This run uses the ASAP7 PDK with modified .lib files. The gates' delay, capacitance and power values were changed, so the results differ from those of the original ASAP7. The other PDK files (.lef, .gds, wire RC) are unchanged.

--- src/rtl/nn_host_arbiter.sv ---
// Two-requester round-robin front end for the NN accelerator memory map.
// A status write with the run bit set parks the arbiter until the run completes.
module nn_host_arbiter #(
    parameter int                ADDR_W      = 16,
    parameter int                DATA_W      = 32,
    parameter int                RDATA_W     = 16,
    parameter logic [ADDR_W-1:0] STATUS_ADDR = 16'hF000,
    parameter int                RUN_BIT     = 0,
    parameter int                WAIT_MAX    = 4
) (
    input  logic                   clk,
    input  logic                   reset_n,
    input  logic [1:0]             rq_req,
    input  logic [1:0]             rq_we,
    input  logic [1:0][ADDR_W-1:0] rq_addr,
    input  logic [1:0][DATA_W-1:0] rq_wdata,
    output logic [1:0]             rq_gnt,
    output logic [1:0]             rq_rvalid,
    output logic [RDATA_W-1:0]     rq_rdata,
    output logic                   nn_write_enable,
    output logic                   nn_read_enable,
    output logic [ADDR_W-1:0]      nn_write_addr,
    output logic [DATA_W-1:0]      nn_write_data,
    output logic [ADDR_W-1:0]      nn_read_addr,
    input  logic [RDATA_W-1:0]     nn_read_data,
    input  logic                   nn_available,
    output logic                   run_done,
    output logic                   run_err
);

    localparam int CNT_W = $clog2(WAIT_MAX + 1);
    localparam logic [CNT_W-1:0] CNT_LAST = CNT_W'(WAIT_MAX - 1);

    typedef enum logic [1:0] {IDLE, RUN_WAIT, BUSY} state_t;

    state_t           state_q, state_d;
    logic [CNT_W-1:0] cnt_q, cnt_d;
    logic             prio_q;
    logic [1:0]       rd_pend_q;
    logic             sel;
    logic             any_gnt;
    logic             run_wr;

    // Grant is gated by reset_n so it reads 0 while reset is held, even with requests up.
    always_comb begin
        rq_gnt = '0;
        if (reset_n && state_q == IDLE) begin
            if (rq_req == 2'b11) rq_gnt = prio_q ? 2'b10 : 2'b01;
            else                 rq_gnt = rq_req;
        end
        any_gnt = |rq_gnt;
        sel     = rq_gnt[1];
        run_wr  = any_gnt && rq_we[sel] && (rq_addr[sel] == STATUS_ADDR)
                  && rq_wdata[sel][RUN_BIT];
    end

    always_comb begin
        state_d  = state_q;
        cnt_d    = cnt_q;
        run_done = 1'b0;
        run_err  = 1'b0;
        case (state_q)
            IDLE: begin
                cnt_d = '0;
                if (run_wr) state_d = RUN_WAIT;
            end
            RUN_WAIT: begin
                if (!nn_available) begin
                    state_d = BUSY;
                    cnt_d   = '0;
                end else if (cnt_q == CNT_LAST) begin
                    state_d = IDLE;
                    cnt_d   = '0;
                    run_err = 1'b1;
                end else begin
                    cnt_d = cnt_q + 1'b1;
                end
            end
            BUSY: begin
                if (nn_available) begin
                    state_d  = IDLE;
                    run_done = 1'b1;
                end
            end
            default: state_d = IDLE;
        endcase
    end

    // Read data is forwarded live from the accelerator during the valid cycle.
    assign rq_rdata = (|rq_rvalid) ? nn_read_data : '0;

    always_ff @(posedge clk or negedge reset_n) begin
        if (!reset_n) begin
            state_q         <= IDLE;
            cnt_q           <= '0;
            prio_q          <= 1'b0;
            rd_pend_q       <= '0;
            rq_rvalid       <= '0;
            nn_write_enable <= 1'b0;
            nn_read_enable  <= 1'b0;
            nn_write_addr   <= '0;
            nn_write_data   <= '0;
            nn_read_addr    <= '0;
        end else begin
            state_q         <= state_d;
            cnt_q           <= cnt_d;
            if (any_gnt) prio_q <= rq_gnt[0];
            nn_write_enable <= any_gnt && rq_we[sel];
            nn_read_enable  <= any_gnt && !rq_we[sel];
            if (any_gnt && rq_we[sel]) begin
                nn_write_addr <= rq_addr[sel];
                nn_write_data <= rq_wdata[sel];
            end
            if (any_gnt && !rq_we[sel]) nn_read_addr <= rq_addr[sel];
            rd_pend_q       <= rq_gnt & ~rq_we;
            rq_rvalid       <= rd_pend_q;
        end
    end

endmodule

--- config.mk ---
export PLATFORM = asap7
export DESIGN_NAME = nn_host_arbiter
export DESIGN_NICKNAME = d
export VERILOG_FILES = /design/src/rtl/nn_host_arbiter.sv
export SDC_FILE = /design/constraint.sdc
export NUM_CORES = 1
export LEC_CHECK = 0
export ABC_AREA = 0
export BUFFER_PORTS_ARGS = -buffer_cell BUFx2_ASAP7_75t_R
export CORE_MARGIN = 1
export CORE_UTILIZATION = 30
export CORNER = TC
export CTS_BUF_LIST = BUFx16f_ASAP7_75t_R
export DETAILED_ROUTE_END_ITERATION = 7
export PLACE_DENSITY_LB_ADDON = 0.15
export RECOVER_POWER = 50
export SYNTH_ARGS = -nofsm -noshare
export SYNTH_HDL_FRONTEND = slang
export SYNTH_SLANG_ARGS = --single-unit
export TC_NLDM_LIB_FILES = /design/modified/asap7sc7p5t_AO_RVT_TT_nldm_211120.lib /design/modified/asap7sc7p5t_INVBUF_RVT_TT_nldm_220122.lib /design/modified/asap7sc7p5t_OA_RVT_TT_nldm_211120.lib /design/modified/asap7sc7p5t_SIMPLE_RVT_TT_nldm_211120.lib /design/modified/asap7sc7p5t_SEQ_RVT_TT_nldm_220123.lib
--- constraint.sdc ---
# times in ps, capacitances in fF
create_clock -name clk -period 220 [get_ports clk]
set_clock_uncertainty 15 [all_clocks]
set_input_delay 22 -clock clk [delete_from_list [all_inputs] [get_ports clk]]
set_output_delay 22 -clock clk [all_outputs]
set_load 3 [all_outputs]
--- asap7_excerpts/config.mk ---
# Some lines of asap7/config.mk
# The design's config.mk overrides what is set with ?=.
export DONT_USE_CELLS          = *x1p*_ASAP7* *xp*_ASAP7*
export DONT_USE_CELLS          += SDF* ICG*
export PLACE_DENSITY ?= 0.60
export MIN_ROUTING_LAYER       ?= M2
export MIN_CLK_ROUTING_LAYER   ?= M4
export MAX_ROUTING_LAYER       ?= M7
--- asap7_excerpts/tech.lef ---
# Some lines of asap7/lef/asap7_tech_1x_201209.lef
LAYER M2
  TYPE ROUTING ;
  DIRECTION HORIZONTAL ;
  WIDTH 0.018 ;
  PITCH 0.045 0.036 ;
END M2
LAYER M3
  TYPE ROUTING ;
  DIRECTION VERTICAL ;
  PITCH 0.036 ;
  WIDTH 0.018 ;
END M3
LAYER M4
  TYPE ROUTING ;
  DIRECTION HORIZONTAL ;
  PITCH 0.048 ;
  WIDTH 0.024 ;
END M4
LAYER M5
  TYPE ROUTING ;
  DIRECTION VERTICAL ;
  PITCH 0.048 ;
  WIDTH 0.024 ;
END M5
LAYER M6
  TYPE ROUTING ;
  DIRECTION HORIZONTAL ;
  PITCH 0.064 ;
  WIDTH 0.032 ;
END M6
LAYER M7
  TYPE ROUTING ;
  DIRECTION VERTICAL ;
  PITCH 0.064 ;
  WIDTH 0.032 ;
  TYPE ROUTING ;
  DIRECTION VERTICAL ;
END M7
# Some lines of asap7/lef/asap7sc7p5t_28_R_1x_220121a.lef
SITE asap7sc7p5t
  CLASS CORE ;
  SIZE 0.054 BY 0.270 ;
END asap7sc7p5t
--- asap7_excerpts/setRC.tcl ---
# Some lines of asap7/setRC.tcl
# kohm/um and fF/um, for estimates until the routed wires are extracted.
set_layer_rc -layer M2 -resistance 4.62311E-02 -capacitance 1.84542E-01
set_layer_rc -layer M3 -resistance 3.63251E-02 -capacitance 1.53955E-01
set_layer_rc -layer M4 -resistance 2.03083E-02 -capacitance 1.89434E-01
set_layer_rc -layer M5 -resistance 1.93005E-02 -capacitance 1.71593E-01
set_layer_rc -layer M6 -resistance 1.18619E-02 -capacitance 1.76146E-01
set_layer_rc -layer M7 -resistance 1.25311E-02 -capacitance 1.47030E-01
set_wire_rc -signal -resistance 3.23151E-02 -capacitance 1.73323E-01
set_wire_rc -clock -resistance 5.13971E-02 -capacitance 1.44549E-01
--- asap7_excerpts/modified/cells.lib ---
/* Modified .lib (not the original ASAP7 values) */
/* Excerpt of the modified library that the flow read. Cells: for some kinds of gate, the type with
   the most total area after synthesis (run 1). It also covers part of the worst setup path after
   synthesis (run 1). Delay tables are given for some arcs of that path, cut to the rows and columns
   near its slews and loads. Of an arc's conditions, only those that set its delay on the path are
   kept. The other tables are samples, cut to their first index points. All files have the units and
   conditions of the first. Everything else is left out. */
/* /design/modified/asap7sc7p5t_AO_RVT_TT_nldm_211120.lib (modified) */
library (asap7sc7p5t_AO_RVT_TT_nldm_211120) {
  delay_model : table_lookup;
  capacitive_load_unit (1,ff);
  leakage_power_unit : "1pW";
  time_unit : "1ps";
  voltage_unit : "1V";
  input_threshold_pct_fall : 50;
  input_threshold_pct_rise : 50;
  nom_voltage : 0.7;
  output_threshold_pct_fall : 50;
  output_threshold_pct_rise : 50;
  slew_lower_threshold_pct_fall : 10;
  slew_lower_threshold_pct_rise : 10;
  slew_upper_threshold_pct_fall : 90;
  slew_upper_threshold_pct_rise : 90;
  lu_table_template (delay_template_7x7_x1) {
    variable_1 : input_net_transition;
    variable_2 : total_output_net_capacitance;
  }
  power_lut_template (power_template_7x7_x1) {
    variable_1 : input_transition_time;
    variable_2 : total_output_net_capacitance;
  }
  cell (AO21x1_ASAP7_75t_R) {
    area : 0.08748;
    leakage_power () {
      value : 67.9465;
    }
    pin (Y) {
      direction : output;
      function : "(A1 * A2) + (B)";
      max_capacitance : 46.08;
      timing () {
        related_pin : "B";
        timing_sense : positive_unate;
        timing_type : combinational;
        when : "(!A1 * A2)";
        cell_rise (delay_template_7x7_x1) {
          index_1 ("5, 10");
          index_2 ("0.72, 1.44");
          values ( \
            "9.35095, 11.4485", \
            "10.5499, 12.6516" \
          );
        }
      }
      internal_power () {
        related_pin : "B";
        when : "(!A1 * !A2)";
        rise_power (power_template_7x7_x1) {
          index_1 ("5, 10");
          index_2 ("0.72, 1.44, 2.88");
          values ( \
            "0.144533, 0.15033, 0.155076", \
            "0.138584, 0.144054, 0.148975" \
          );
        }
      }
    }
    pin (A1) {
      direction : input;
      capacitance : 0.422579;
    }
    pin (A2) {
      direction : input;
      capacitance : 0.433215;
    }
    pin (B) {
      direction : input;
      capacitance : 0.43376;
    }
  }
}
/* /design/modified/asap7sc7p5t_INVBUF_RVT_TT_nldm_220122.lib (modified) */
library (asap7sc7p5t_INVBUF_RVT_TT_nldm_211120) {
  lu_table_template (delay_template_7x7_x1) {
    variable_1 : input_net_transition;
    variable_2 : total_output_net_capacitance;
  }
  cell (BUFx2_ASAP7_75t_R) {
    area : 0.0729;
    leakage_power () {
      value : 53.2061;
    }
    pin (Y) {
      direction : output;
      function : "A";
      max_capacitance : 92.16;
      timing () {
        related_pin : "A";
        timing_sense : positive_unate;
        timing_type : combinational;
        cell_rise (delay_template_7x7_x1) {
          index_1 ("5, 10, 20, 40");
          index_2 ("1.44, 2.88, 5.76");
          values ( \
            "14.7396, 17.6254, 22.8257", \
            "16.2869, 19.112, 24.4076", \
            "19.0986, 21.9429, 27.1202", \
            "23.761, 26.6944, 31.9257" \
          );
        }
      }
    }
    pin (A) {
      direction : input;
      capacitance : 0.507565;
    }
  }
  cell (INVx1_ASAP7_75t_R) {
    area : 0.04374;
    leakage_power () {
      value : 18.9288;
    }
    pin (Y) {
      direction : output;
      function : "!A";
      max_capacitance : 46.08;
      timing () {
        related_pin : "A";
        timing_sense : negative_unate;
        timing_type : combinational;
        cell_rise (delay_template_7x7_x1) {
          index_1 ("5, 10");
          index_2 ("0.72, 1.44, 2.88");
          values ( \
            "5.38758, 7.67618, 12.1489", \
            "6.7855, 9.0604, 13.5041" \
          );
        }
      }
    }
    pin (A) {
      direction : input;
      capacitance : 0.545537;
    }
  }
}
/* /design/modified/asap7sc7p5t_OA_RVT_TT_nldm_211120.lib (modified) */
library (asap7sc7p5t_OA_RVT_TT_nldm_211120) {
  lu_table_template (delay_template_7x7_x1) {
    variable_1 : input_net_transition;
    variable_2 : total_output_net_capacitance;
  }
  cell (OA211x2_ASAP7_75t_R) {
    area : 0.11664;
    pin (Y) {
      direction : output;
      function : "(A1 * B * C) + (A2 * B * C)";
      max_capacitance : 92.16;
      timing () {
        related_pin : "B";
        timing_sense : positive_unate;
        timing_type : combinational;
        when : "(A1 * A2 * C)";
        cell_fall (delay_template_7x7_x1) {
          index_1 ("5, 10, 20");
          index_2 ("1.44, 2.88");
          values ( \
            "29.4756, 32.8432", \
            "30.9417, 34.3376", \
            "33.7141, 37.0936" \
          );
        }
      }
    }
    pin (A1) {
      direction : input;
      capacitance : 0.37095;
    }
    pin (A2) {
      direction : input;
      capacitance : 0.39285;
    }
    pin (B) {
      direction : input;
      capacitance : 0.299297;
    }
    pin (C) {
      direction : input;
      capacitance : 0.307385;
    }
  }
  cell (OA21x2_ASAP7_75t_R) {
    area : 0.10206;
    leakage_power () {
      value : 129.81;
    }
    pin (Y) {
      direction : output;
      function : "(A1 * B) + (A2 * B)";
      max_capacitance : 92.16;
    }
    pin (A1) {
      direction : input;
      capacitance : 0.42156;
    }
    pin (A2) {
      direction : input;
      capacitance : 0.444517;
    }
    pin (B) {
      direction : input;
      capacitance : 0.435217;
    }
  }
}
/* /design/modified/asap7sc7p5t_SIMPLE_RVT_TT_nldm_211120.lib (modified) */
library (asap7sc7p5t_SIMPLE_RVT_TT_nldm_211120) {
  lu_table_template (delay_template_7x7_x1) {
    variable_1 : input_net_transition;
    variable_2 : total_output_net_capacitance;
  }
  power_lut_template (power_template_7x7_x1) {
    variable_1 : input_transition_time;
    variable_2 : total_output_net_capacitance;
  }
  cell (AND2x2_ASAP7_75t_R) {
    area : 0.08748;
    leakage_power () {
      value : 70.3994;
    }
    pin (Y) {
      direction : output;
      function : "(A * B)";
      max_capacitance : 92.16;
      internal_power () {
        related_pin : "B";
        rise_power (power_template_7x7_x1) {
          index_1 ("5, 10, 20");
          index_2 ("1.44, 2.88, 5.76");
          values ( \
            "0.245136, 0.256234, 0.267597", \
            "0.240401, 0.251377, 0.263001", \
            "0.231872, 0.238242, 0.24838" \
          );
        }
      }
    }
    pin (A) {
      direction : input;
      capacitance : 0.362494;
    }
    pin (B) {
      direction : input;
      capacitance : 0.394741;
    }
  }
  cell (AND3x1_ASAP7_75t_R) {
    area : 0.08748;
    pin (Y) {
      direction : output;
      function : "(A * B * C)";
      max_capacitance : 46.08;
      timing () {
        related_pin : "A";
        timing_sense : positive_unate;
        timing_type : combinational;
        cell_fall (delay_template_7x7_x1) {
          index_1 ("20, 40");
          index_2 ("1.44, 2.88");
          values ( \
            "14.0576, 17.2379", \
            "17.1176, 20.3798" \
          );
        }
      }
    }
    pin (A) {
      direction : input;
      capacitance : 0.442316;
    }
    pin (B) {
      direction : input;
      capacitance : 0.414761;
    }
    pin (C) {
      direction : input;
      capacitance : 0.414217;
    }
  }
  cell (NAND2x1_ASAP7_75t_R) {
    area : 0.08748;
    leakage_power () {
      value : 62.9525;
    }
    pin (Y) {
      direction : output;
      function : "(!A) + (!B)";
      max_capacitance : 46.08;
      timing () {
        related_pin : "A";
        timing_sense : negative_unate;
        timing_type : combinational;
        cell_rise (delay_template_7x7_x1) {
          index_1 ("5, 10, 20");
          index_2 ("0.72, 1.44, 2.88");
          values ( \
            "5.39609, 6.93748, 9.94386", \
            "6.2881, 7.88008, 10.8764", \
            "8.19036, 9.75234, 12.7858" \
          );
        }
      }
    }
    pin (A) {
      direction : input;
      capacitance : 0.990183;
    }
    pin (B) {
      direction : input;
      capacitance : 0.990331;
    }
  }
  cell (NOR2x1_ASAP7_75t_R) {
    area : 0.08748;
    leakage_power () {
      value : 35.287;
    }
    pin (Y) {
      direction : output;
      function : "(!A * !B)";
      max_capacitance : 46.08;
      timing () {
        related_pin : "A";
        timing_sense : negative_unate;
        timing_type : combinational;
        cell_rise (delay_template_7x7_x1) {
          index_1 ("5, 10, 20");
          index_2 ("0.72, 1.44");
          values ( \
            "5.12787, 6.67802", \
            "5.95863, 7.52101", \
            "7.27763, 9.01616" \
          );
        }
      }
    }
    pin (A) {
      direction : input;
      capacitance : 0.811102;
    }
    pin (B) {
      direction : input;
      capacitance : 0.823916;
    }
  }
  cell (OR4x1_ASAP7_75t_R) {
    area : 0.10206;
    leakage_power () {
      value : 57.7375;
    }
    pin (Y) {
      direction : output;
      function : "(A) + (B) + (C) + (D)";
      max_capacitance : 46.08;
      timing () {
        related_pin : "A";
        timing_sense : positive_unate;
        timing_type : combinational;
        cell_rise (delay_template_7x7_x1) {
          index_1 ("5, 10, 20");
          index_2 ("0.72, 1.44");
          values ( \
            "12.5517, 15.4028", \
            "14.128, 16.9656", \
            "16.8389, 19.6781" \
          );
        }
      }
    }
    pin (A) {
      direction : input;
      capacitance : 0.405399;
    }
    pin (B) {
      direction : input;
      capacitance : 0.375261;
    }
    pin (C) {
      direction : input;
      capacitance : 0.372488;
    }
    pin (D) {
      direction : input;
      capacitance : 0.385718;
    }
  }
  cell (TIEHIx1_ASAP7_75t_R) {
    area : 0.04374;
    leakage_power () {
      value : 0.324428;
    }
    pin (H) {
      direction : output;
      function : "1";
    }
  }
  cell (XNOR2x2_ASAP7_75t_R) {
    area : 0.16038;
    leakage_power () {
      value : 127.73;
    }
    pin (Y) {
      direction : output;
      function : "(A * B) + (!A * !B)";
      max_capacitance : 92.16;
      timing () {
        related_pin : "A";
        timing_sense : positive_unate;
        timing_type : combinational;
        when : "B";
        cell_rise (delay_template_7x7_x1) {
          index_1 ("5, 10, 20");
          index_2 ("1.44, 2.88, 5.76");
          values ( \
            "19.6628, 22.9812, 28.6799", \
            "20.6995, 24.0175, 29.7173", \
            "22.7182, 26.0251, 31.7038" \
          );
        }
      }
    }
    pin (A) {
      direction : input;
      capacitance : 0.729491;
    }
    pin (B) {
      direction : input;
      capacitance : 0.705261;
    }
  }
}
/* /design/modified/asap7sc7p5t_SEQ_RVT_TT_nldm_220123.lib (modified) */
library (asap7sc7p5t_SEQ_RVT_TT_nldm_220123) {
  lu_table_template (delay_template_7x7) {
    variable_1 : input_net_transition;
    variable_2 : total_output_net_capacitance;
  }
  power_lut_template (passive_power_template_7x1) {
    variable_1 : input_transition_time;
  }
  cell (DFFASRHQNx1_ASAP7_75t_R) {
    area : 0.37908;
    leakage_power () {
      value : 135.621;
    }
    pin (QN) {
      direction : output;
      function : "IQN";
      max_capacitance : 46.08;
      timing () {
        related_pin : "CLK";
        timing_sense : non_unate;
        timing_type : rising_edge;
        cell_fall (delay_template_7x7) {
          index_1 ("5, 10, 20");
          index_2 ("2.88, 5.76");
          values ( \
            "55.1172, 66.1291", \
            "56.5352, 67.5471", \
            "59.2911, 70.3049" \
          );
        }
      }
    }
    pin (CLK) {
      direction : input;
      capacitance : 0.342545;
      internal_power () {
        when : "(!D * !RESETN * !SETN * !QN)";
        rise_power (passive_power_template_7x1) {
          index_1 ("5, 10, 20");
          values ( \
            "0.38717, 0.382957, 0.375881" \
          );
        }
      }
    }
    pin (D) {
      direction : input;
      capacitance : 0.415642;
    }
    pin (RESETN) {
      direction : input;
      capacitance : 0.547445;
    }
    pin (SETN) {
      direction : input;
      capacitance : 0.798793;
    }
    ff (IQN,IQNN) {
      clear : "!SETN";
      clocked_on : "CLK";
      next_state : "!D";
      preset : "!RESETN";
    }
  }
}
# results with the modified .lib
Word level (Yosys, flattened, before mapping)
Cells that the tools add are included.

cells by class
  equal/unequal tests = 8
  add/sub/neg operators = 1
  multiplexer cells = 23
  bitwise logic cells = 2
  multiply operators = 0
  shift operators = 0
  reduce and logical (&&, ||, !) cells = 11
  magnitude comparators = 1
  divide/modulo/power cells = 0

operators with widths
  kind                  number
  $mux 32               2
  $mux 16               3
  $eq 16x16->1 const B  1
  $mux 2                7
  $mux 1                7
  $mux 3                2
  $pmux 2 s3            1
  $pmux 3 s2            1
  $logic_and 1x1->1     5
  $eq 2x2->1 const B    2
  $ne 2x2->1 const B    2
  $reduce_or 2->1       2
  $add 3x1->3 const B   1
  $eq 3x2->1 const B    1
  $ne 3x3->1 const B    1
  $reduce_and 3->1      1
  $and 2x2->2           1
  $eq 2x1->1 const B    1
  $logic_not 2->1       1
  $lt 1x2->1 const B    1
  $not 2->2             1
  $reduce_bool 2->1     1
  $logic_not 1->1       1

storage, ports and cells
  memory bits (writable) = 0
  latch bits = 0
  memory bits (read-only) = 0
  register bits = 76
  word-level logic and storage cells = 56
  memories = 0
  input bits = 119
  output and inout port bits = 88

Depth between registers and ports, before layout
Gate-level depths: netlist (run 1).

  depth in word-level cells = 10
  mapped depth = 8
  mapped depth without buffers = 7

Worst setup path after synthesis (run 1)
OpenSTA, ideal clock, no wires.

  kind = reg-to-reg
  from = register state_q[1]
  to = register nn_write_data[10]
  buffers on the path = 3
  clock period less this slack = 235.2 ps
  data arrival time = 205.2 ps
  required time = 190.0 ps
  path slack = -15.2 ps
  library setup time = 15.0 ps
  cell stages (with the launch flop) = 9
  path through = DFFASRHQNx1 > AND3x1 > OA211x2 > BUFx6f > AOI22x1 > BUFx2 > AND2x2 > AO21x1 > BUFx2

on the way
  elaborated cells on any way between the ends = 9
  those cells by class = mux: 5; reduce/logical: 4

RTL lines
  what                      RTL line  source
  start: declaration        36        state_t state_q, state_d;
  start signal: assignment  105       state_q <= state_d;
  $logic_not 2->1           47        if (reset_n && state_q == IDLE) begin
  $logic_and 1x1->1         47
  $mux 2                    47
  via rq_gnt[0]             17        output logic [1:0] rq_gnt,
  $reduce_or 2->1           51        any_gnt = |rq_gnt;
  $logic_and 1x1->1         110       if (any_gnt && rq_we[sel]) begin
  end signal: assignment    112       nn_write_data <= rq_wdata[sel];
  end: declaration          23        output logic [DATA_W-1:0] nn_write_data,

The timed path passes the listed nets, and every way through them passes these cells. The select of a mux whose other input is x is not followed.
A chain may end at the register's enable or synchronous reset.

Final worst setup path (run 1)
  from = register state_q[1]
  to = register state_q[0]

on the way
  cells in the longest elaborated chain, start to end = 10
  elaborated cells on any way between the ends = 21
  those cells by class = eq/ne: 6; mux: 8; reduce/logical: 7

RTL lines
  what                                                                   RTL line  source
  $logic_not 2->1                                                        47, 62
  $logic_and 1x1->1                                                      47
  $mux 2                                                                 47
  $mux 16 (not written as such) or $mux 1 (tied branches) (2 in series)  53        run_wr = any_gnt && rq_we[sel] && (rq_addr[sel] == STATUS_ADDR)
  $eq 16x16->1 or $logic_and 1x1->1 (tied branches)                      53
  $logic_and 1x1->1                                                      53
  $logic_and 1x1->1                                                      54        && rq_wdata[sel][RUN_BIT];
  $ne 2x2->1 (no line)                                                   -
  $reduce_and 3->1 (no line)                                             -

Parallel ways exist; a longest one is shown, timed or not. The select of a mux whose other input is x is not followed.

Cells and area after synthesis (run 1), for the excerpt's cell types
instances and area
  library cell      number  total area (sq um)
  DFFASRHQNx1       76      28.810
  AND2x2            98      8.573
  AO21x1            82      7.173
  BUFx2             78      5.686
  INVx1             87      3.805
  OA21x2            34      3.470
  NAND2x1           35      3.062
  OR4x1             4       0.408
  AND3x1            4       0.350
  XNOR2x2           1       0.160
  OA211x2           1       0.117
  NOR2x1            1       0.087
  TIEHIx1           1       0.044
  other types (11)  32      3.295
  total             534     65.041

Slew, load and delay along the worst setup path after synthesis (run 1)
OpenSTA, ideal clock, no wires.

launch
  kind = reg-to-reg
  launch clock arrival = 0.0 ps

arc by arc
  library cell  pins     transitions  input transition (ps)  output load (fF)  cell delay (ps)
  DFFASRHQNx1   CLK->QN  rise->fall   0.0                    2.99              54.1
  AND3x1        A->Y     fall->fall   31.9                   1.90              16.9
  OA211x2       B->Y     fall->fall   10.6                   1.14              30.4
  BUFx6f        A->Y     fall->fall   12.2                   5.31              17.5
  AOI22x1       B1->Y    fall->rise   9.3                    5.57              22.2
  BUFx2         A->Y     rise->rise   39.0                   3.95              28.4
  AND2x2        B->Y     rise->rise   18.8                   0.43              13.8
  AO21x1        B->Y     rise->rise   5.1                    0.51              8.8
  BUFx2         A->Y     rise->rise   6.4                    0.42              13.1

at the end point
  data arrival time = 205.2 ps
  required time = 190.0 ps
  path slack = -15.2 ps

# results with the modified .lib
==> metrics.md, run 1 <==
| Metric | Value |
|---|---|
| Power per cell area | 19680 nW/um2 |
| Vias per cell | 5.730 |
| M3 usage | 0.1422 |
| IO Pins | 207 |
| Row cnt | 54 |
| Post-synthesis sequential area ratio | 0.4430 |
| Cell count after synthesis | 534 |
| Synthesis-to-layout area growth | 35.33% |
| Fill count | 1218 |
| Leak | 0.03180 uW |
| Clock power share | 0.235 |
| Pre-CTS setup slack | 2.495 ps |
| Synth async-reset ratio | 1.000 |
| Synth unique cells | 24 |
| Sequence of cells on the critical path | AND3x2 > NAND3x1 > INVx3 > BUFx3 > BUFx3 > AND4x1 > OA21x2 > AO32x1 |
| Highest clock rate | 4680 MHz |
| Vias in the first global route | 5352 |
| Worst-Skew Late Latency | 39 ps |
| CP endpoint kind | flip-flop |
| Logic pwr share | 0.344 |
| Buf/Inv on CP | 3 |
| Fin crit period | 213.7 ps |
| Hold Crit Class | in -> reg |
| Vias | 5191 |
| Worst endpoint data arrival time | 224 ps |
| CTS Buf Count | 9 |
| # DRC | 0 |
| WL/cell | 1.810 um |
| Setup ws final | 6.347 ps |
| Die Height | 16.72 um |
| Clock root buffer | BUFx16f |
| CP max stage cell | DFFASRHQNx1 |
| GRT overflow | 0 |
| Critical path's largest stage delay | 47 ps |
| Fin. Hold Viols | 0 |
| GRT Total Usage | 0.07232 |
| M4 Use GR | 0.01941 |
| First-pass GRT wire length | 2598 um |
| IO Port Bufs | 206 |
| Final HPWL DP | 1289 um |
| Clock transition at the registers of the reported paths | 9 ps |
| Layout cell share with drive strength beyond 1 | 0.5251 |
| VDD IR max | 4.286 mV |
| CTS tree | built |
| Starting Density | 0.3037 |
| Sequential cell fraction of total power | 0.421 |
| Worst-path fanout max | 8 |
| Core box area | 214.2 um2 |
| Gr busiest metal | M2 |
| Critical Path RT | 230 ps |
| Run status | finished clean |
| Seq cells post-synth | 76 |
| Drt pass-1 iters | 4 |
| Die X-Extent | 16.72 um |
| Final Power | 1732 uW |
| Most frequent cells in the layout | BUFx2, AND2x2, INVx1, AO21x1 |
| Synthesis Warnings | 1 |
| Syn_area_per_cell | 0.1218 um2 |
| Crit share post-route | 0.9712 |
| Net total in the final layout | 912 |
| Slew @ Worst Pin | 160.5 ps |
| Max Cap Viol | 0 |
| Cell area after layout | 88.02 um2 |
| Crit path top cell by count | BUFx3 |
| Final setup viols | 0 |
| Max H-tree Level | 3 |
| Ant. Diodes | 0 |
| Cell Int Power | 1271 uW |
| Slew Viols, Final | 0 |
| CTS sink cnt | 76 |
| CTS Buffer Depth | 2 |
| Die Area | 279.7 um2 |
| Post-DRT Antenna Nets | 0 |
| Crit path launch type | flip-flop |
| Max-slew headroom | 0.4983 |
| Gpl congestion | 0.5494 |
| Pin count of the biggest net entering global routing | 77 |
| Post-Route WL | 1640 um |
| Most common cell after layout, fill and taps aside | BUFx2 |
| Synthesized cell area | 65.04 um2 |
| Switching Share | 0.2660 |
| First DRT Iteration DRCs | 98 |
| M2 Track Usage GR | 0.1515 |
| Net Switching | 460.6 uW |
| Setup CP Type | reg -> reg |
| DP Area | 81.43 um2 |
| Top delay family on crit path | simple AND/OR/NAND/NOR gates |
| Primary FF master, synth | DFFASRHQNx1 |
| Unrepaired setup endpoints after global routing | true |
==> what timing repair did <==
action                                  CTS  global route
hold buffers                             38             0
setup buffers                             1             1
pin swaps                                 0             2
resized for setup                         4             5
endpoints found under the setup margin   19            14
hold endpoints to repair                 38             0
==> worst reg2reg max path, stage by stage (launching register included) <==
cell and delay, ps:
DFFASRHQNx1 47, AND3x2 22, NAND3x1 11, INVx3 13
BUFx3 18, BUFx3 18, AND4x1 22, OA21x2 17
AO32x1 16
==> power groups by stage <==
stage                     clock network [uW]  registers (uW)  logic [uW]
after CTS                                414             730         604
after global placement                     0             736         588
final                                    407             729         596
after global routing                     426             734         629
after detailed placement                   0             736         590
after floorplan                            0             730         523
==> area by class of cell <==
type,count,area (um2),area share
Tap cell,108,3.149,0.03578
Multi-Input combinational cell,276,25.28,0.2872
Clock inverter,7,0.4811,0.005466
Timing Repair Buffer,266,20.18,0.2293
Sequential cell,76,28.81,0.3273
Inverter,88,3.907,0.04439
Clock buffer,9,2.887,0.03280
Tie cell,76,3.324,0.03777
==> per-stage QoR <==
step / hold slack (ps) / TNS (ps) / std cells / utilization
3_5_place_dp: 17.88 / 0 / 850 / 0.3802
2_1_floorplan: -10.35 / -609.4 / 609 / -
5_1_grt: 1.740 / -3.860 / 906 / 0.4110
3_3_place_gp: 17.36 / 0 / 850 / 0.3802
4_1_cts: 1.206 / 0 / 905 / 0.4102
6_report: 3.199 / 0 / 906 / 0.4110
==> cells in the mapped netlist, types with 2 or more instances <==
master | instances | area, um2
AND4x1 | 6 | 0.6124
AND3x1 | 4 | 0.3499
OR4x1 | 4 | 0.4082
AND2x2 | 98 | 8.573
NAND2x1 | 35 | 3.062
AO21x1 | 82 | 7.173
BUFx2 | 78 | 5.686
DFFASRHQNx1 | 76 | 28.81
OR5x1 | 2 | 0.2333
AOI22x1 | 2 | 0.2916
INVx1 | 87 | 3.805
AOI21x1 | 2 | 0.2333
OA21x2 | 34 | 3.470
BUFx3 | 14 | 1.225
==> kinds of logic after synthesis <==
family | after synthesis | synth area share
other cells | 1 | 0.0006725
compound gates | 123 | 0.1771
flops | 76 | 0.4430
xor+xnor | 1 | 0.002466
buf+inv | 181 | 0.1681
simple gates | 152 | 0.2087
==> worst paths after layout <==
path	from	to	slack (ps)	cells after the start
worst max-delay path	state_q[1]	state_q[0]	6	8
worst min-delay path	rq_addr[8]	nn_write_addr[8]	3	3
worst max register to register	state_q[1]	state_q[0]	6	8
worst min register to register	rd_pend_q[1]	rq_rvalid[1]	20	1
max in group asynchronous	reset_n	nn_write_data[24]	138	2
min in group asynchronous	reset_n	nn_write_data[0]	18	2
==> sequential cells by signal, summed over array words and instances (netlist names) <==
name / cells
nn_read_addr: 16
rq_rvalid: 2
nn_write_enable: 1
nn_read_enable: 1
cnt_q: 3
prio_q: 1
nn_write_addr: 16
rd_pend_q: 2
state_q: 2
nn_write_data: 32
==> metal layers <==
| layer | wire (um) | vias up |
|---|---|---|
| M7 | 0 | - |
| M6 | 0 | 0 |
| M5 | 151 | 2 |
| M4 | 119 | 157 |
| M3 | 762 | 311 |
| M2 | 607 | 2696 |
| M1 | - | 2025 |
Power figures use the tool's default switching activity.
==> run 2, diff against run 1 <==
--- a/config.mk
+++ b/config.mk
@@ -8,12 +8,14 @@
 export ABC_AREA = 0
 export BUFFER_PORTS_ARGS = -buffer_cell BUFx2_ASAP7_75t_R
 export CORE_MARGIN = 1
-export CORE_UTILIZATION = 30
+export CORE_UTILIZATION = 45
 export CORNER = TC
 export CTS_BUF_LIST = BUFx16f_ASAP7_75t_R
+export CTS_CLUSTER_DIAMETER = 40
 export DETAILED_ROUTE_END_ITERATION = 7
 export PLACE_DENSITY_LB_ADDON = 0.15
 export RECOVER_POWER = 50
+export SLEW_MARGIN = 20
 export SYNTH_ARGS = -nofsm -noshare
 export SYNTH_HDL_FRONTEND = slang
 export SYNTH_SLANG_ARGS = --single-unit
# results with the modified .lib
==> run 2 against run 1 <==
Effect of this change: via count shrank 1.1%; hold slack lost 0.62 ps; sequential share of layout area grew 0.43 points; combinational power shrank 0.7%; global-route usage grew 2.1 points; clock power shrank 3%; first-iteration DRC count grew 31%; non-clock buffer count shrank 5; total power shrank 0.94%; fmax shrank 0.33%; worst setup slack lost 0.71 ps; critical path type is now reg -> out.
==> metrics.md, run 2 (same netlist as run 1, synthesis figures left out) <==
| Metric | Value |
|---|---|
| Number of flip-flops in the largest register | 32 (unchanged) |
| Post-Route WL | 1494 um (-8.9%) |
| DP Area | 80.67 um2 (-0.93%) |
| Setup CP Type | reg -> out |
| Row cnt | 44 (-19%) |
| GRT overflow | 0 (unchanged) |
| Ant. Diodes | 0 (unchanged) |
| M4 wire len | 172 um (+45%) |
| Slew Viols, Final | 0 (unchanged) |
| Max Cap Viol | 0 (unchanged) |
| Sequence of cells on the critical path | AND3x1 > OA211x2 > BUFx3 > BUFx2 |
| Die Height | 14.02 um (-16%) |
| Cell area after layout | 86.87 um2 (-1.3%) |
| Max H-tree Level | 3 (unchanged) |
| Clock root buffer | BUFx16f |
| Hold path startpoint | nn_available |
| GRT Total Usage | 0.09293 (+0.02061) |
| Worst setup path startpoint | state_q[0] |
| Internal reg-to-reg setup slack | 8 ps (+2 ps) |
| Critical Path RT | 183 ps (-47 ps) |
| Core box area | 142.4 um2 (-33%) |
| CTS sink cnt | 76 (unchanged) |
| Largest registers in the final layout | nn_write_data x32, nn_read_addr x16, nn_write_addr x16 |
| VDD IR max | 5.285 mV (+23%) |
| Post-DRT Antenna Nets | 0 (unchanged) |
| Hold worst-path end | state_q[1] |
| Worst-path fanout max | 4 (-4) |
| Switching Share | 0.2623 (-0.003664) |
| Final HPWL DP | 1154 um (-10%) |
| Pin count of the biggest net entering global routing | 77 (unchanged) |
| Highest clock rate | 4665 MHz (-0.33%) |
| IO Pins | 207 (unchanged) |
| M3 routed WL | 685 um (-10%) |
| Worst-Skew Late Latency | 40 ps (about the same) |
| Post-layout util | 0.6100 (+0.1989) |
| Hold Crit Class | in -> reg |
| Hold depth | 4 (+1) |
| Run status | finished clean |
| Sequential cell fraction of total power | 0.425 (+0.004) |
| Crit share post-route | 0.9744 (+0.003205) |
| Clock power share | 0.230 (-0.005) |
| Most common cell after layout, fill and taps aside | BUFx2 |
| Worst endpoint data arrival time | 177 ps (-47 ps) |
| Reg2reg end | nn_write_data[4] |
| Starting Density | 0.4567 (+0.1530) |
| Gpl congestion | 0.5640 (+2.7%) |
| Vias per cell | 5.826 (+1.7%) |
| First DRT Iteration DRCs | 128 (+31%) |
| IO Port Bufs | 206 (unchanged) |
| Buf/Inv on CP | 2 (-1) |
| Net total in the final layout | 907 (-0.55%) |
| Clock transition at the registers of the reported paths | 9 ps (about the same) |
| Top delay family on crit path | flip-flops |
| Cell Int Power | 1266 uW (-0.44%) |
| Leak | 0.03142 uW (-1.2%) |
| Worst reg2reg startpoint | state_q[0] |
| Fin. Hold Viols | 0 (unchanged) |
| Vias in the first global route | 5020 (-6.2%) |
| Worst R2R Path Depth | 6 (-2) |
| Critical path's largest stage delay | 49 ps (+3 ps) |
| Unrepaired setup endpoints after global routing | false |
| First-pass GRT wire length | 2337 um (-10%) |
| CP endpoint kind | output pin |
| WL/cell | 1.696 um (-6.3%) |
| Crit path launch type | flip-flop |
| Die Area | 196.6 um2 (-30%) |
| CTS Buf Count | 9 (unchanged) |
| Layout cell share with drive strength beyond 1 | 0.5183 (-0.006778) |
| Net Switching | 450.0 uW (-2.3%) |
| Most flop-heavy register | nn_write_data |
| M2 Routed Length | 535 um (-12%) |
| CTS tree | built |
| Synthesis-to-layout area growth | 33.56% |
| Final setup viols | 0 (unchanged) |
| Slew @ Worst Pin | 261.6 ps (+101.1 ps) |
| Die X-Extent | 14.02 um (-16%) |
| CP max stage cell | DFFASRHQNx1 |
| Power per cell area | 19750 nW/um2 (+0.38%) |
| Drt pass-1 iters | 3 (-1) |
| # DRC | 0 (unchanged) |
| CTS Buffer Depth | 2 (unchanged) |
| Logic pwr share | 0.345 (about the same) |
| Fin crit period | 214.4 ps (+0.7051 ps) |
| Hold slack | 2.582 ps (-0.6169 ps) |
| Vias | 5133 (-1.1%) |
| Max-slew headroom | 0.1825 (-0.3158) |
| Most frequent cells in the layout | BUFx2, AND2x2, INVx1, AO21x1 |
## run 2: cell types whose count changed in the layout (fill, tap and decap cells not counted), sizes merged
| cell | before | now |
|---|---|---|
| BUF | 275 | 270 |
## run 2: how the worst max path moves through the flow
| stage | depth (start not counted) | slack (ps) | end |
|---|---|---|---|
| 5_1_grt | 4 | 0.2 | rq_gnt[0] |
| 6_report | 4 | 6 | rq_gnt[0] |
| 3_5_place_dp | 8 | 1 | nn_read_addr[12] |
| 4_1_cts | 5 | 2 | rq_gnt[1] |
| 3_3_place_gp | 8 | 6 | nn_read_addr[11] |
| 2_1_floorplan | 8 | -14 | nn_write_data[10] |
## run 2: area by class of cell
cell class / instances / area [um2]
fillers: 805 / 55.55
flip-flops and latches: 76 / 28.81
multi-input cells: 276 / 25.27
repair buffers: 261 / 19.70
inverters: 88 / 3.922
tie cells: 76 / 3.324
clock buffers: 9 / 2.887
well taps: 88 / 2.566
clock inverters: 7 / 0.3937
## run 2: power groups by stage
stage / Clock, uW / Sequential, uW / Combinational [uW]
final: 394 / 729 / 592
after global routing: 414 / 734 / 620
after CTS: 400 / 730 / 597
after detailed placement: 0 / 736 / 584
after global placement: 0 / 736 / 581
after floorplan: 0 / 730 / 523
## run 2: what timing repair did
action / CTS / global route
setup endpoints to repair: 11 / 2
endpoints found under the hold margin: 38 / 0
hold buffers: 38 / 0
pin swaps: 0 / 0
resized for setup: 1 / 3
setup buffers: 1 / 0
## run 2: metrics by stage
stage                     TNS, ps  setup WS [ps]  total power (uW)  std cells
after detailed placement        0         0.9578              1321        826
after global routing            0         0.2442              1769        881
after floorplan            -609.4         -13.72              1253        609
after CTS                       0          1.691              1727        881
final                           0          5.642              1716        881
after global placement          0          5.638              1316        826
## run 2: worst register-to-register path: cells and delay by family, from the launching register on
kind | cells | stage delay [ps]
buffers and inverters | 1 | 26
DFF | 1 | 49
AOI/OAI and AO/OA | 3 | 59
and+or+nand+nor | 2 | 46
## run 2: routing by layer
layer,vias to the layer above,part of all wire,track usage
M3,356,0.46,0.1761
M6,0,0,0
M5,0,0.067,0.04584
M7,-,0,0
M2,2644,0.36,0.1997
M1,2015,-,-
M4,118,0.12,0.03680
==> run 3, diff against run 2 <==
--- a/config.mk
+++ b/config.mk
@@ -5,14 +5,15 @@
 export SDC_FILE = /design/constraint.sdc
 export NUM_CORES = 1
 export LEC_CHECK = 0
-export ABC_AREA = 0
+export ABC_AREA = 1
 export BUFFER_PORTS_ARGS = -buffer_cell BUFx2_ASAP7_75t_R
 export CORE_MARGIN = 1
-export CORE_UTILIZATION = 45
+export CORE_UTILIZATION = 46
 export CORNER = TC
 export CTS_BUF_LIST = BUFx16f_ASAP7_75t_R
 export CTS_CLUSTER_DIAMETER = 40
 export DETAILED_ROUTE_END_ITERATION = 7
+export GPL_TIMING_DRIVEN = 0
 export PLACE_DENSITY_LB_ADDON = 0.15
 export RECOVER_POWER = 50
 export SLEW_MARGIN = 20
# results with the modified .lib
==> run 3 against run 2 <==
Effect of this change: first-iteration DRC count decreased by 23%; area after synthesis increased by 8.5%; largest cell class unchanged; highest routed layer unchanged; utilization increased by 3.9 points; non-clock buffer count increased by 76; total power increased by 8.8%.
==> metrics.md, run 3 <==
| Metric | Value |
|---|---|
| Run status | finished clean |
| Vias | 5568 (+8.5%) |
| Final Non-Filler Cells | 993 (+13%) |
| Clock transition at the registers of the reported paths | 8 ps (about the same) |
| Unrepaired setup endpoints after global routing | false |
| Gpl congestion | 0.5652 (+0.21%) |
| Worst reg2reg startpoint | state_q[1] |
| # DRC | 0 (unchanged) |
| Ant. Diodes | 0 (unchanged) |
| Most frequent cells in the layout | BUFx2, NOR2x1, INVx1, AO21x1 |
| Cell area after layout | 97.15 um2 (+12%) |
| DP Area | 91.46 um2 (+13%) |
| Logic pwr share | 0.386 (+0.041) |
| Post-Route WL | 1608 um (+7.6%) |
| Synth unique cells | 22 (-8.3%) |
| Crit share post-route | 0.9729 (-0.001420) |
| Switching Share | 0.2810 (+0.01874) |
| Synth area leaders | DFFASRHQNx1, NOR2x1, AO21x1 |
| VDD IR max | 5.378 mV (+1.8%) |
| Vias per cell | 5.607 (-3.8%) |
| Cell Int Power | 1342 uW (+6.0%) |
| Pin count of the biggest net entering global routing | 77 (unchanged) |
| Sequence of cells on the critical path | BUFx3 > INVx2 > OR2x2 > NOR2x1 > AND3x1 > BUFx6f |
| GRT overflow | 0 (unchanged) |
| Pre-CTS setup slack | -90.99 ps (-91.94 ps) |
| Sequential cell fraction of total power | 0.404 (-0.021) |
| CP endpoint kind | output pin |
| Synthesized cell area | 70.54 um2 (+8.5%) |
| Final setup viols | 0 (unchanged) |
| Top delay family on crit path | flip-flops |
| Critical path's largest stage delay | 50 ps (about the same) |
| WL/cell | 1.619 um (-4.5%) |
| Net total in the final layout | 1017 (+12%) |
| IO Port Bufs | 206 (unchanged) |
| First DRT Iteration DRCs | 99 (-23%) |
| Most common cell after layout, fill and taps aside | BUFx2 |
| Setup ws final | 5.954 ps (+0.3125 ps) |
| Crit path launch type | flip-flop |
| Largest registers in the final layout | nn_write_data x32, nn_read_addr x16, nn_write_addr x16 |
| CP max stage cell | DFFASRHQNx1 |
| Worst-path fanout max | 3 (-1) |
| Max-slew headroom | 0.6692 (+0.4868) |
| Highest clock rate | 4672 MHz (+0.15%) |
| Die Area | 206.9 um2 (+5.2%) |
| GRT Total Usage | 0.09556 (+0.002630) |
| Row cnt | 45 (+2.3%) |
| Die Height | 14.38 um (+2.6%) |
| Slew Viols, Final | 0 (unchanged) |
| CTS sink cnt | 76 (unchanged) |
| Number of flip-flops in the largest register | 32 (unchanged) |
| Synth top area share | 0.4084 (-0.03452) |
| Clock power share | 0.210 (-0.020) |
| Hold Crit Class | in -> reg |
| Power per cell area | 19220 nW/um2 (-2.7%) |
| Setup CP Type | reg -> out |
| Synthesis-to-layout area growth | 37.72% |
| Buf/Inv on CP | 3 (+1) |
| Clock root buffer | BUFx16f |
| Placed Cells | 955 (+16%) |
| Most flop-heavy register | nn_write_data |
| Net Switching | 524.7 uW (+17%) |
| Post-DRT Antenna Nets | 0 (unchanged) |
| Synth cell count leaders | NOR2x1, INVx1, AO21x1, DFFASRHQNx1, BUFx2 |
| Seq cells post-synth | 76 (unchanged) |
| IO Pins | 207 (unchanged) |
| Leak | 0.03386 uW (+7.8%) |
| Worst endpoint data arrival time | 177 ps (about the same) |
| CTS Buf Count | 9 (unchanged) |
| Hold path startpoint | rq_addr[21] |
| Post-synthesis sequential area ratio | 0.4084 (-0.03452) |
| Max Cap Viol | 0 (unchanged) |
| Fin crit period | 214.0 ps (-0.3125 ps) |
| Max H-tree Level | 3 (unchanged) |
| Syn_area_per_cell | 0.1208 um2 (-0.83%) |
| Synthesis Warnings | 1 (unchanged) |
| Layout cell share with drive strength beyond 1 | 0.4551 (-0.06314) |
| Final HPWL DP | 1292 um (+12%) |
| Vias in the first global route | 5518 (+9.9%) |
| Cell count after synthesis | 584 (+9.4%) |
| Largest area contributor in the netlist | DFFASRHQNx1 |
| First-pass GRT wire length | 2552 um (+9.2%) |
| Die X-Extent | 14.38 um (+2.6%) |
| CTS tree | built |
| Most frequent cell after synthesis | NOR2x1 |
| CTS Buffer Depth | 2 (unchanged) |
| Starting Density | 0.4715 (+0.01484) |
| Slew @ Worst Pin | 105.8 ps (-155.8 ps) |
| Drt pass-1 iters | 3 (unchanged) |
| Core box area | 149.6 um2 (+5.0%) |
| Worst setup path startpoint | state_q[1] |
| Critical Path RT | 183 ps (about the same) |
| Worst-Skew Late Latency | 39 ps (about the same) |
| Synth async-reset ratio | 1.000 (unchanged) |
| Fin. Hold Viols | 0 (unchanged) |
| Primary FF master, synth | DFFASRHQNx1 |
## run 3: changes by cell type in the layout (fill, tap and decap cells not counted), moves of 12 or more
cell     delta
NOR2x1    +110
AND2x2     -66
BUFx3      +50
NAND2x1    -27
BUFx2      +22
AO21x1     +16
OA21x2     -15
INVx1      +12
## run 3: logic make-up (layout without fill, tap and decap cells)
logic type | Yosys count | after routing | synth area share
buf+inv | 212 | 456 | 0.2011
other cells | 1 | 76 | 0.0006201
simple gates | 170 | 170 | 0.2276
compound gates | 125 | 125 | 0.1623
flops | 76 | 76 | 0.4084
## run 3: repair_timing
item	CTS	global route
hold buffers	8	2
resized for setup	12	5
pin swaps	2	2
setup buffers	5	7
hold endpoints to repair	79	6
setup endpoints to repair	78	53
## run 3: final timing paths
kind / end / slack, ps / depth (start not counted)
max: run_err / 6 / 6
min: state_q[0] / 2 / 8
max reg2reg: nn_read_addr[8] / 8 / 11
min reg2reg: rq_rvalid[0] / 22 / 1
max in group asynchronous: nn_write_data[17] / 32 / 6
min in group asynchronous: cnt_q[0] / 7 / 4
## run 3: area by class of cell
type / count / area, um2
Tap cell: 90 / 2.624
Multi-Input combinational cell: 295 / 27.50
Inverter: 103 / 4.607
Tie cell: 76 / 3.324
Clock buffer: 9 / 2.887
Clock inverter: 7 / 0.4082
Fill cell: 833 / 52.44
Buffer: 107 / 9.842
Timing Repair Buffer: 230 / 17.15
Sequential cell: 76 / 28.81
## run 3: power by group through the flow
| stage | Combinational, uW | Sequential [uW] | Clock [uW] |
|---|---|---|---|
| after floorplan | 531 | 752 | 0 |
| after global placement | 707 | 758 | 0 |
| after detailed placement | 712 | 760 | 0 |
| after CTS | 719 | 754 | 399 |
| after global routing | 755 | 760 | 413 |
| final | 720 | 754 | 393 |
## run 3: worst reg2reg max path, delay by kind of cell, from the launching register on
| family | cells | stage delay [ps] |
|---|---|---|
| flip-flops | 1 | 51 |
| AND/OR/NAND/NOR | 5 | 50 |
| buffers and inverters | 5 | 71 |
| AO/OA/AOI/OAI | 1 | 10 |
## run 3: stage by stage
step	utilization	total power, uW	TNS (ps)	hold WS (ps)
4_1_cts	0.6417	1872	0	0.2560
3_5_place_dp	0.6114	1472	-5565	15.91
6_report	0.6494	1867	0	1.882
3_3_place_gp	0.6114	1466	-5378	15.61
5_1_grt	0.6494	1928	0	0.8246
2_1_floorplan	-	1283	0	-10.35
## run 3: routing by layer
metal | wire (um) | global-route usage | up-vias
M1 | - | - | 2233
M5 | 113 | 0.04659 | 0
M3 | 740 | 0.1863 | 359
M2 | 592 | 0.2012 | 2852
M6 | 0 | 0 | 0
M7 | 0 | 0 | -
M4 | 162 | 0.03638 | 124
